[config.mk]
export PLATFORM = ihp-sg13g2
export DESIGN_NAME = vga_timing_gen
export DESIGN_NICKNAME = d
export VERILOG_FILES = /design/src/rtl/vga_timing_gen.sv
export SDC_FILE = /design/constraint.sdc
export NUM_CORES = 1
export LEC_CHECK = 0
export BUFFER_PORTS_ARGS = -buffer_cell sg13g2_buf_2
export CAP_MARGIN = 20
export CELL_PAD_IN_SITES_DETAIL_PLACEMENT = 0
export CELL_PAD_IN_SITES_GLOBAL_PLACEMENT = 2
export CORE_MARGIN = 24
export CORE_UTILIZATION = 36
export CTS_BUF_LIST = sg13g2_buf_8
export DETAILED_ROUTE_END_ITERATION = 12
export PLACE_DENSITY_LB_ADDON = 0.3
export SLEW_MARGIN = 20
export SYNTH_ARGS = -nofsm -noshare
export SYNTH_HDL_FRONTEND = slang
export SYNTH_SLANG_ARGS = --single-unit
[constraint.sdc]
create_clock -name clock -period 1.2 [get_ports clock]
set_clock_uncertainty 0.1 [all_clocks]
set_input_delay 0.12 -clock clock [delete_from_list [all_inputs] [get_ports clock]]
set_output_delay 0.12 -clock clock [all_outputs]
set_load 0.05 [all_outputs]
[src/rtl/vga_timing_gen.sv]
// ----------------------------------------------------------------------------
// vga_timing_gen
//
// Parametrised VGA raster timing generator for the pixel-clock domain.
// Two counters walk the raster (h per pixel, v per line). Each enabled cycle
// the current counter values are presented on pixel_x/pixel_y. The matching
// sync and visible decodes go through a PIPE_DELAY-deep delay line, so they
// line up with downstream pixel-data latency.
//
// Optional feature macro: VGA_TEST_PATTERN_EN
//   When defined, adds pattern_en / pattern_rgb. This is an 8-bar colour
//   test pattern that is delay-matched to visible_area. When undefined, no
//   pattern logic exists.
//
// Ports:
//   clock        in   pixel clock
//   reset        in   synchronous, active-high reset (priority over enable)
//   enable       in   advance the raster when high; hold all state when low
//   pattern_en   in   (VGA_TEST_PATTERN_EN only) enable the colour bars
//   pattern_rgb  out  (VGA_TEST_PATTERN_EN only) R[11:8] G[7:4] B[3:0]
//   pixel_x      out  presented horizontal count, 0..H_TOTAL-1
//   pixel_y      out  presented vertical count, 0..V_TOTAL-1
//   line_start   out  pulse with pixel_x==0 on an enabled cycle
//   frame_start  out  pulse with pixel_x==0 and pixel_y==0 on an enabled cycle
//   hsync        out  horizontal sync, active level HSYNC_POL, PIPE_DELAY late
//   vsync        out  vertical sync, active level VSYNC_POL, PIPE_DELAY late
//   visible_area out  active-region flag, PIPE_DELAY late
// ----------------------------------------------------------------------------
module vga_timing_gen #(
    parameter int H_VISIBLE  = 640,
    parameter int H_FRONT    = 16,
    parameter int H_SYNC     = 96,
    parameter int H_BACK     = 48,
    parameter int V_VISIBLE  = 480,
    parameter int V_FRONT    = 10,
    parameter int V_SYNC     = 2,
    parameter int V_BACK     = 33,
    parameter int HSYNC_POL  = 0,
    parameter int VSYNC_POL  = 0,
    parameter int X_WIDTH    = 10,
    parameter int Y_WIDTH    = 10,
    parameter int PIPE_DELAY = 0
) (
    input  logic               clock,
    input  logic               reset,
    input  logic               enable,
`ifdef VGA_TEST_PATTERN_EN
    input  logic               pattern_en,
    output logic [11:0]        pattern_rgb,
`endif
    output logic [X_WIDTH-1:0] pixel_x,
    output logic [Y_WIDTH-1:0] pixel_y,
    output logic               line_start,
    output logic               frame_start,
    output logic               hsync,
    output logic               vsync,
    output logic               visible_area
);

    localparam int H_TOTAL = H_VISIBLE + H_FRONT + H_SYNC + H_BACK;
    localparam int V_TOTAL = V_VISIBLE + V_FRONT + V_SYNC + V_BACK;

    localparam logic [X_WIDTH-1:0] H_LAST    = X_WIDTH'(H_TOTAL - 1);
    localparam logic [X_WIDTH-1:0] H_VIS_END = X_WIDTH'(H_VISIBLE);
    localparam logic [X_WIDTH-1:0] HS_START  = X_WIDTH'(H_VISIBLE + H_FRONT);
    localparam logic [X_WIDTH-1:0] HS_END    = X_WIDTH'(H_VISIBLE + H_FRONT + H_SYNC);

    localparam logic [Y_WIDTH-1:0] V_LAST    = Y_WIDTH'(V_TOTAL - 1);
    localparam logic [Y_WIDTH-1:0] V_VIS_END = Y_WIDTH'(V_VISIBLE);
    localparam logic [Y_WIDTH-1:0] VS_START  = Y_WIDTH'(V_VISIBLE + V_FRONT);
    localparam logic [Y_WIDTH-1:0] VS_END    = Y_WIDTH'(V_VISIBLE + V_FRONT + V_SYNC);

    localparam logic HS_ON = (HSYNC_POL != 0);
    localparam logic VS_ON = (VSYNC_POL != 0);

    // h/v hold the coordinate that the next enabled cycle presents.
    logic [X_WIDTH-1:0] h;
    logic [Y_WIDTH-1:0] v;

    // Decode of (h, v). It is registered into stage 0 together with pixel_x/y.
    // v only moves on the h wrap, so vsync is line-aligned automatically.
    logic hsync_d, vsync_d, visible_d;

    always_comb begin
        visible_d = (h < H_VIS_END) && (v < V_VIS_END);
        hsync_d   = ((h >= HS_START) && (h < HS_END)) ? HS_ON : ~HS_ON;
        vsync_d   = ((v >= VS_START) && (v < VS_END)) ? VS_ON : ~VS_ON;
    end

    // Stage 0 is aligned with pixel_x/pixel_y; stage PIPE_DELAY drives the ports.
    logic [PIPE_DELAY:0] hs_pipe, vs_pipe, vis_pipe;

`ifdef VGA_TEST_PATTERN_EN
    logic [2:0]  bar;
    logic [11:0] rgb_d;
    logic [11:0] rgb_pipe [PIPE_DELAY+1];

    // bar = (h*8)/H_VISIBLE, found by threshold compares instead of a divider.
    always_comb begin
        bar = 3'd0;
        for (int k = 1; k < 8; k++) begin
            if (int'(h) * 8 >= k * H_VISIBLE) bar = bar + 3'd1;
        end
        case (bar)
            3'd0:    rgb_d = 12'hFFF;
            3'd1:    rgb_d = 12'hFF0;
            3'd2:    rgb_d = 12'h0FF;
            3'd3:    rgb_d = 12'h0F0;
            3'd4:    rgb_d = 12'hF0F;
            3'd5:    rgb_d = 12'hF00;
            3'd6:    rgb_d = 12'h00F;
            default: rgb_d = 12'h000;
        endcase
        if (!(visible_d && pattern_en)) rgb_d = 12'h000;
    end

    always_ff @(posedge clock) begin
        if (reset) begin
            for (int i = 0; i <= PIPE_DELAY; i++) rgb_pipe[i] <= 12'h000;
        end else if (enable) begin
            rgb_pipe[0] <= rgb_d;
            for (int i = 1; i <= PIPE_DELAY; i++) rgb_pipe[i] <= rgb_pipe[i-1];
        end
    end

    assign pattern_rgb = rgb_pipe[PIPE_DELAY];
`endif

    always_ff @(posedge clock) begin
        if (reset) begin
            h           <= '0;
            v           <= '0;
            pixel_x     <= '0;
            pixel_y     <= '0;
            line_start  <= 1'b0;
            frame_start <= 1'b0;
            // NOTE: every delay-line stage is reset. Otherwise stale sync
            // pulses would drain out for PIPE_DELAY cycles after reset.
            hs_pipe     <= {(PIPE_DELAY+1){~HS_ON}};
            vs_pipe     <= {(PIPE_DELAY+1){~VS_ON}};
            vis_pipe    <= '0;
        end else if (enable) begin
            pixel_x     <= h;
            pixel_y     <= v;
            line_start  <= (h == '0);
            frame_start <= (h == '0) && (v == '0);

            if (h == H_LAST) begin
                h <= '0;
                v <= (v == V_LAST) ? '0 : v + 1'b1;
            end else begin
                h <= h + 1'b1;
            end

            hs_pipe[0]  <= hsync_d;
            vs_pipe[0]  <= vsync_d;
            vis_pipe[0] <= visible_d;
            for (int i = 1; i <= PIPE_DELAY; i++) begin
                hs_pipe[i]  <= hs_pipe[i-1];
                vs_pipe[i]  <= vs_pipe[i-1];
                vis_pipe[i] <= vis_pipe[i-1];
            end
        end else begin
            // Strobes describe an enabled cycle only; everything else holds.
            line_start  <= 1'b0;
            frame_start <= 1'b0;
        end
    end

    assign hsync        = hs_pipe[PIPE_DELAY];
    assign vsync        = vs_pipe[PIPE_DELAY];
    assign visible_area = vis_pipe[PIPE_DELAY];

endmodule

==> impl_metrics.toml, run 1 <==
[outcome]
status = "finished, final reports clean"

[timing]
holdWs_ns = 0.04857
worstMarginPinSlew_ns = 0.1986
relSlewSlack = 0.9208
timing.final.crit_share = 0.9879
drv_fanout = 0
fin_crit_ns = 1.185
setup_violations = 0
slew_viol_final = 0
rsz0062_at_grt = "true"
max_freq_mhz = 843.6
hold_violations = 0

[cells_and_area]
final_util = 0.4805
drive_gt1_frac = 0.1551
num-fill-cells = 683
final-instance-count-excl-fill = 361
ff_latch_area_mm2 = 0.002210
multiInputGateArea_mm2 = 0.001657
antenna_cells = 0
fin_nets = 359
syn2layout_area_growth_pct = 28.50

[route]
drt_iter0_drc = 99
viasPerCell = 5.222
drc = 0
wl_per_cell_um = 20.72
vias = 1885
wl_um = 7481
first_pass_iters = 4
final_antenna_net_count = 0

[worst_setup_path]
worst_path_max_delay_cell = "or4_1"
crit_family = "simple AND/OR/NAND/NOR gates"
cp.arrival_ns = 1.14
crit_required_ns = 1.15
cp_cell_sequence = "nand4_1 -> buf_2 -> or4_1 -> buf_4 -> buf_1 -> o21ai_1 -> a21oi_1"
slowest_delay_ns = 0.22
worst-path-buf-inv = 3
end_kind = "register"
worst_setup_path_start_kind = "register"
path_max_fanout = 5
crit_type = "register to register"

[synthesis]
ys_top_cells_by_area = "dfrbpq_1 (55%), a21oi_1 (7.2%), nand2b_1 (5.0%)"
synthXorXnorAreaFrac = 0.03602
ys_warn_count = 1
synth_top_area_frac = 0.5471
netlist_top_cells_count = "dfrbpq_1 (45), a21oi_1 (32), nand2_1 (24)"
synth_area_per_cell_um2 = 17.00
synthCells = 237
synth_area_mm2 = 0.004030
synth_area_leader_cell = "dfrbpq_1"
synthMuxAreaShare = 0
synth_cell_types = 26
synth.most_common_cell = "dfrbpq_1"
synth_top_flop_cell = "dfrbpq_1"
synthSimpleGateAreaFrac = 0.2715
ys_seq_area_frac = 0.5471
synth_compound_area_frac = 0.09905
synth_comb_area_leader = "simple AND/OR/NAND/NOR gates"
ys_ff_latch = 45

[pwr]
power.leakage_nw = 361.9
peakVddDrop_uv = 9706
power_density_mw_per_mm2 = 606.8
power_w = 0.003142

[global_routing]
antenna_found_initial = 0
grt_max_degree = 9
grt-ovfl-total = 0
first_global_vias = 2019
grt_pass1_wl_um = 12070
grt_use_total = 0.04493

[placement]
dp.cells = 340
place_congestion = 0.4920
dp_hpwl_um = 5694
port_buffers = 27

[cts]
cts_tree = "built"
hold_buffers = 0
ctsHtreeMaxLevel = 3
numCtsBuffers = 9
cts.clk_slew.worst_paths_ns = 0.03
cts_sinks = 45
worstSkewPairLatency_ns = 0.18
clk_path_buf_depth = 2
cts_root_buf = "buf_8"

[floorplanning]
rows = 27
die_w_um = 153.8
io_pins = 28
coreArea_mm2 = 0.01078
n_tap_cell = 0
dieArea_mm2 = 0.02365
start_util = 0.3739
die_h_um = 153.8

[flow_run]
cap_violations = 0

[hold_path]
hold_path.class = "primary input to register"
-- power breakdown --
part	switching [W]	internal (W)	total (W)
Clock	0.000401	0.000569	0.000970
Combinational	0.0000811	0.0000409	0.000122
Sequential	0.00000448	0.00205	0.00205
-- state kept, by name, indices dropped and copies added (netlist names), 10 cells and up --
name / count
pixel_y: 10
h: 10
v: 10
pixel_x: 10
-- worst reg2reg max path, stage by stage, from the launching register on --
cell      delay [ns]
dfrbpq_2        0.18
nand4_1         0.10
buf_2           0.11
or4_1           0.22
buf_4           0.11
buf_1           0.08
o21ai_1         0.09
a21oi_1         0.07
-- path summary, 6_finish.rpt --
check | from | to | slack [ns] | cells past startpoint
setup reg to reg | h[2] | v[6] | 0.01 | 7
hold / removal | reset | h[0] | 0.05 | 2
setup / recovery | h[2] | v[6] | 0.01 | 7
hold reg to reg | pixel_x[2] | pixel_x[2] | 0.20 | 2
-- routing by layer --
layer / up-vias / wire, µm / GRT usage
Metal5: - / 0 / 0
Metal4: 0 / 46 / 0
Metal3: 12 / 3427 / 0.07409
Metal2: 822 / 4008 / 0.1094
Metal1: 1051 / - / -
-- final cells by class --
cell class,count,area share
Multi-Input combinational cell,168,0.3199
Clock inverter,7,0.007358
Clock buffer,9,0.04100
Timing Repair Buffer,81,0.1356
Inverter,6,0.006307
Sequential cell,45,0.4268
Tie cell,45,0.06307
-- through the flow --
| step | setup WS [ns] | setup TNS, ns | cell area [µm²] |
|---|---|---|---|
| after CTS | 0.005683 | 0 | 5089 |
| after detailed placement | -0.009000 | -0.01390 | 4839 |
| after global routing | -0.03797 | -0.1979 | 5178 |
| final | 0.01458 | 0 | 5178 |
| after floorplan | -0.01945 | -0.01945 | 4364 |
| after global placement | -0.02543 | -0.06618 | 4839 |
-- placed cells by master (no fill, tap or decap) --
cell type	n
nor4_2	2
a21oi_2	1
or2_1	3
nand3_1	3
and3_1	1
nand3b_1	6
nor2_1	13
nor2b_1	1
xnor2_1	6
and4_1	3
buf_4	5
dfrbpq_1	42
and4_2	1
nand2b_1	22
nand4_1	14
buf_2	34
and2_1	4
xor2_1	4
buf_8	10
inv_1	13
dfrbpq_2	3
nand2_1	24
nor4_1	3
or3_1	5
or4_1	3
tiehi	45
buf_1	41
o21ai_1	12
nor3_1	6
a21oi_1	31
-- timing repair --
action	4_1_cts	5_1_grt
setup buffers	0	5
gates resized for setup	0	7
setup endpoints to repair	0	10
-- logic make-up after synthesis --
group / Yosys count
and+or+nand+nor: 114
DFF: 45
AOI/OAI and AO/OA: 44
buffers and inverters: 23
xor gates and xnor gates: 10
other: 1
No activity file was read; power rests on OpenSTA's default activity.
==> inputs of run 2 (changes only) <==
- CORE_ASPECT_RATIO: default -> 2
==> impl_metrics.toml, run 2 (same netlist as run 1, synthesis figures left out) <==
[outcome]
status = "finished, final reports clean"

[worst_setup_path]
reg2reg_to = "v[8]"
r2r-start = "h[2]"
crit_type = "register to register"
ff2ff_setup_slack_ns = 0.01
end_kind = "register"
crit_required_ns = 1.15
path_max_fanout = 8
reg2reg_depth = 6
cp.arrival_ns = 1.14
worst_setup_path_start_kind = "register"

[global_routing]
grt_use_total = 0.04759
grt-ovfl-total = 0
grt_pass1_wl_um = 12640
grt_max_degree = 9
antenna_found_initial = 0
first_global_vias = 1965

[timing]
drv_fanout = 0
setup_violations = 0
setup-tns-final_ns = 0
hold_violations = 0
worstMarginPinSlew_ns = 0.2419
relSlewSlack = 0.9035
rsz0062_at_grt = "true"
max_freq_mhz = 840.5
timing.final.crit_share = 0.9915
fin_crit_ns = 1.190
slew_viol_final = 0

[route]
viasPerCell = 5.299
wl_um = 8065
vias = 1934
wl_per_cell_um = 22.10
final_antenna_net_count = 0
first_pass_iters = 4
drt_iter0_drc = 117
drc = 0

[floorplanning]
die_h_um = 197.6
coreArea_mm2 = 0.01069
io_pins = 28
die_w_um = 122.8
n_tap_cell = 0
start_util = 0.3771
dieArea_mm2 = 0.02427
rows = 38

[hold_path]
min-delay-start = "reset"
min_to = "h[5]"
min_path_cells = 2
hold_path.class = "primary input to register"

[cells_and_area]
final-instance-count-excl-fill = 365
drive_gt1_frac = 0.1644
syn2layout_area_growth_pct = 29.94
num-fill-cells = 662
antenna_cells = 0
final_cell_mix = "tiehi (45), buf_1 (45), dfrbpq_1 (42), buf_2 (36), a21oi_1 (29)"
stdcell_area_mm2 = 0.005236
fin_nets = 363

[cts]
cts_sinks = 45
cts.clk_slew.worst_paths_ns = 0.03
worstSkewPairLatency_ns = 0.18
clk_path_buf_depth = 2
numCtsBuffers = 9
ctsHtreeMaxLevel = 3
cts_tree = "built"
cts_root_buf = "buf_8"

[pwr]
clkPwrFrac = 0.307
power_frac_comb = 0.039
power.leakage_nw = 357.3
p_int_w = 0.002655
power_frac_seq = 0.654
swShare = 0.1531
power_density_mw_per_mm2 = 598.8
peakVddDrop_uv = 5025
p_sw_w = 0.0004801

[placement]
place_area_mm2 = 0.004872
dp_hpwl_um = 6329
place_congestion = 0.4642
port_buffers = 27
dp.cells = 344

[flow_run]
cap_violations = 0
## run 2: cell types whose count changed in the layout (fill, tap and decap cells not counted), moves of 2 or more
cell and change:
buf_8 +2, a21oi_1 -2, buf_1 +4, a21oi_2 +2
buf_4 -4, buf_2 +2
## run 2: critical path: stages (launching register included)
cell and delay (ns):
dfrbpq_2 0.18, nand4_1 0.13, buf_2 0.11, or4_1 0.19, buf_8 0.10, or4_1 0.19
a21oi_2 0.06
## run 2: how the worst max path moves through the flow
stage,start,endpoint,slack (ns)
4_1_cts,h[1],h[9],0.01
3_3_place_gp,enable,v[9],-0.06
3_5_place_dp,enable,v[9],-0.06
6_report,h[2],v[8],0.01
5_1_grt,h[2],v[8],-0.06
2_1_floorplan,h[2],v[8],-0.02
## run 2: stage by stage
step                      power, W  worst slack, ns  hold WS [ns]  utilization
after global routing      0.003237         -0.05629       0.02749       0.4900
after CTS                 0.003166          0.01230       0.01680       0.4817
after detailed placement  0.002190         -0.05870        0.1961       0.4559
after global placement    0.002190         -0.05731        0.1921       0.4559
final                     0.003136          0.01016       0.02774       0.4900
after floorplan           0.002158         -0.01945        0.2061            -
## run 2: repair_timing
item                       in CTS  in global routing
resized for setup               0                 13
hold buffers                    0                  0
pin swaps                       2                 12
setup buffers                   3                  2
setup endpoints to repair       6                 14
## run 2: power groups by stage
stage | combinational [W] | sequential, W | clock (W)
after global placement | 0.000122 | 0.00207 | 0
after detailed placement | 0.000121 | 0.00207 | 0
after global routing | 0.000137 | 0.00205 | 0.00105
after floorplan | 0.0000674 | 0.00209 | 0
after CTS | 0.000121 | 0.00205 | 0.000995
final | 0.000122 | 0.00205 | 0.000964
## run 2: cell type report
class / count / area [µm²] / area share
tie cells: 45 / 326.6 / 0.06237
clock inverters: 7 / 38.10 / 0.007277
clock buffers: 9 / 212.3 / 0.04054
flip-flops and latches: 45 / 2210 / 0.4220
multi-input cells: 168 / 1678 / 0.3205
repair buffers: 85 / 738.5 / 0.1410
inverters: 6 / 32.66 / 0.006237
## run 2: metal layers
layer   GRT usage  wire length, µm  vias to the layer above
Metal1          -                -                     1069
Metal2     0.1371             5038                      841
Metal3    0.06171             2837                       24
Metal4   0.001333              189                        0
Metal5          0                0                        -
==> inputs of run 3 (changes only) <==
- CELL_PAD_IN_SITES_DETAIL_PLACEMENT: 0 -> 1
- CELL_PAD_IN_SITES_GLOBAL_PLACEMENT: 2 -> 1
- CORE_UTILIZATION: 36 -> 43
==> impl_metrics.toml, run 3 (same netlist as run 1, synthesis figures left out) <==
[global_routing]
grt_use_total = 0.05582
first_global_vias = 1978
grt_pass1_wl_um = 13200
grt-ovfl-total = 0
grt_max_degree = 9
antenna_found_initial = 0

[timing]
setup-tns-final_ns = -0.4512
slew_viol_final = 0
timing.final.crit_share = 1.069
relSlewSlack = 0.9152
timing.final.ws_setup_ns = -0.08232
hold_violations = 0
worstMarginPinSlew_ns = 0.2126
holdWs_ns = 0.02839
setup_violations = 11
max_freq_mhz = 779.8
fin_crit_ns = 1.282
rsz0062_at_grt = "true"
drv_fanout = 0

[pwr]
power.leakage_nw = 220.3
peakVddDrop_uv = 7578
swShare = 0.1532
power_density_mw_per_mm2 = 602.5
power_w = 0.003137
p_sw_w = 0.0004807
power_frac_comb = 0.040
power_frac_seq = 0.654
p_int_w = 0.002656
clkPwrFrac = 0.307

[worst_setup_path]
worst_setup_path_start_kind = "register"
path_max_fanout = 4
end_kind = "register"
cp.arrival_ns = 1.23
r2r-start = "h[2]"
crit_required_ns = 1.14
crit_type = "register to register"
startpoint = "h[2]"

[floorplanning]
start_util = 0.4469
die_w_um = 116.5
rows = 35
dieArea_mm2 = 0.02153
io_pins = 28
coreArea_mm2 = 0.009018
n_tap_cell = 0
die_h_um = 184.9

[cells_and_area]
final_cell_mix = "tiehi (45), dfrbpq_1 (42), buf_1 (42), buf_2 (36), a21oi_1 (32)"
final_common_cell = "tiehi"
antenna_cells = 0
num-fill-cells = 640
drive_gt1_frac = 0.1621
final-instance-count-excl-fill = 364
fin_nets = 362
syn2layout_area_growth_pct = 29.22

[cts]
hold_buffers = 0
clk_path_buf_depth = 2
worstSkewPairLatency_ns = 0.17
ctsHtreeMaxLevel = 3
cts_root_buf = "buf_8"
cts_tree = "built"
numCtsBuffers = 9
cts.clk_slew.worst_paths_ns = 0.03
cts_sinks = 45

[route]
vias = 2043
drc = 0
drt_iter0_drc = 121
wl_um = 8426
viasPerCell = 5.613
wl_per_cell_um = 23.15
first_pass_iters = 4
final_antenna_net_count = 0

[placement]
place_congestion = 0.4960
dp.cells = 342
dp_hpwl_um = 6540
port_buffers = 27
place_ws_ns = -0.08740

[flow_run]
cap_violations = 0

[hold_path]
min-delay-start = "reset"
hold_path.class = "primary input to register"

[outcome]
violations = "negative setup slack"
status = "finished with violations"
-- run 3: cell types whose count changed in the layout (fill, tap and decap cells not counted) --
| cell | delta |
|---|---|
| a21oi_2 | -3 |
| nor2_1 | +1 |
| a21oi_1 | +3 |
| buf_1 | -3 |
| nor2_2 | -1 |
| buf_8 | -2 |
| and4_1 | -1 |
| and4_2 | +1 |
| buf_4 | +4 |
-- run 3: per-stage QoR --
stage	instance area, µm²	utilization
after floorplan	4364	-
after CTS	5153	0.5714
final	5207	0.5775
after detailed placement	4846	0.5374
after global routing	5207	0.5775
after global placement	4846	0.5374
-- run 3: power groups by stage --
stage | Clock [W] | Combinational [W] | Sequential, W
floorplan | 0 | 0.0000674 | 0.00209
global placement | 0 | 0.000120 | 0.00207
detailed placement | 0 | 0.000123 | 0.00207
CTS | 0.000984 | 0.000123 | 0.00205
global route | 0.00104 | 0.000139 | 0.00205
finish | 0.000963 | 0.000124 | 0.00205
-- run 3: layer usage --
layer	global-route usage	vias up	wire length [µm]
Metal1	-	1070	-
Metal2	0.1709	892	4950
Metal3	0.06575	81	2845
Metal4	0.001326	0	631
Metal5	0	-	0
-- run 3: critical path, cell delays in order (launching register included) --
cell and delay, ns:
dfrbpq_2 0.19, nand4_1 0.16, buf_4 0.12, buf_1 0.11, or2_1 0.17, buf_1 0.10
or3_1 0.15, a21oi_1 0.06
-- run 3: what timing repair did --
action,CTS,global route
endpoints found under the setup margin,12,17
gates resized for setup,5,11
setup buffers,4,2
pin swaps,13,3
-- run 3: path summary, 6_finish.rpt --
kind                                    to  cells past startpoint  slack (ns)
worst max register to register        h[5]                      7       -0.08
worst max-delay path                  h[5]                      7       -0.08
worst min register to register  pixel_y[1]                      2        0.20
worst min-delay path            pixel_y[7]                      2        0.03
-- run 3: cell type report --
| cell class | instances | area [µm²] | share of cell area |
|---|---|---|---|
| flip-flops and latches | 45 | 2210 | 0.4244 |
| multi-input cells | 168 | 1660 | 0.3188 |
| repair buffers | 84 | 727.6 | 0.1397 |
| tie cells | 45 | 326.6 | 0.06272 |
| clock buffers | 9 | 212.3 | 0.04077 |
| clock inverters | 7 | 38.10 | 0.007317 |
| inverters | 6 | 32.66 | 0.006272 |
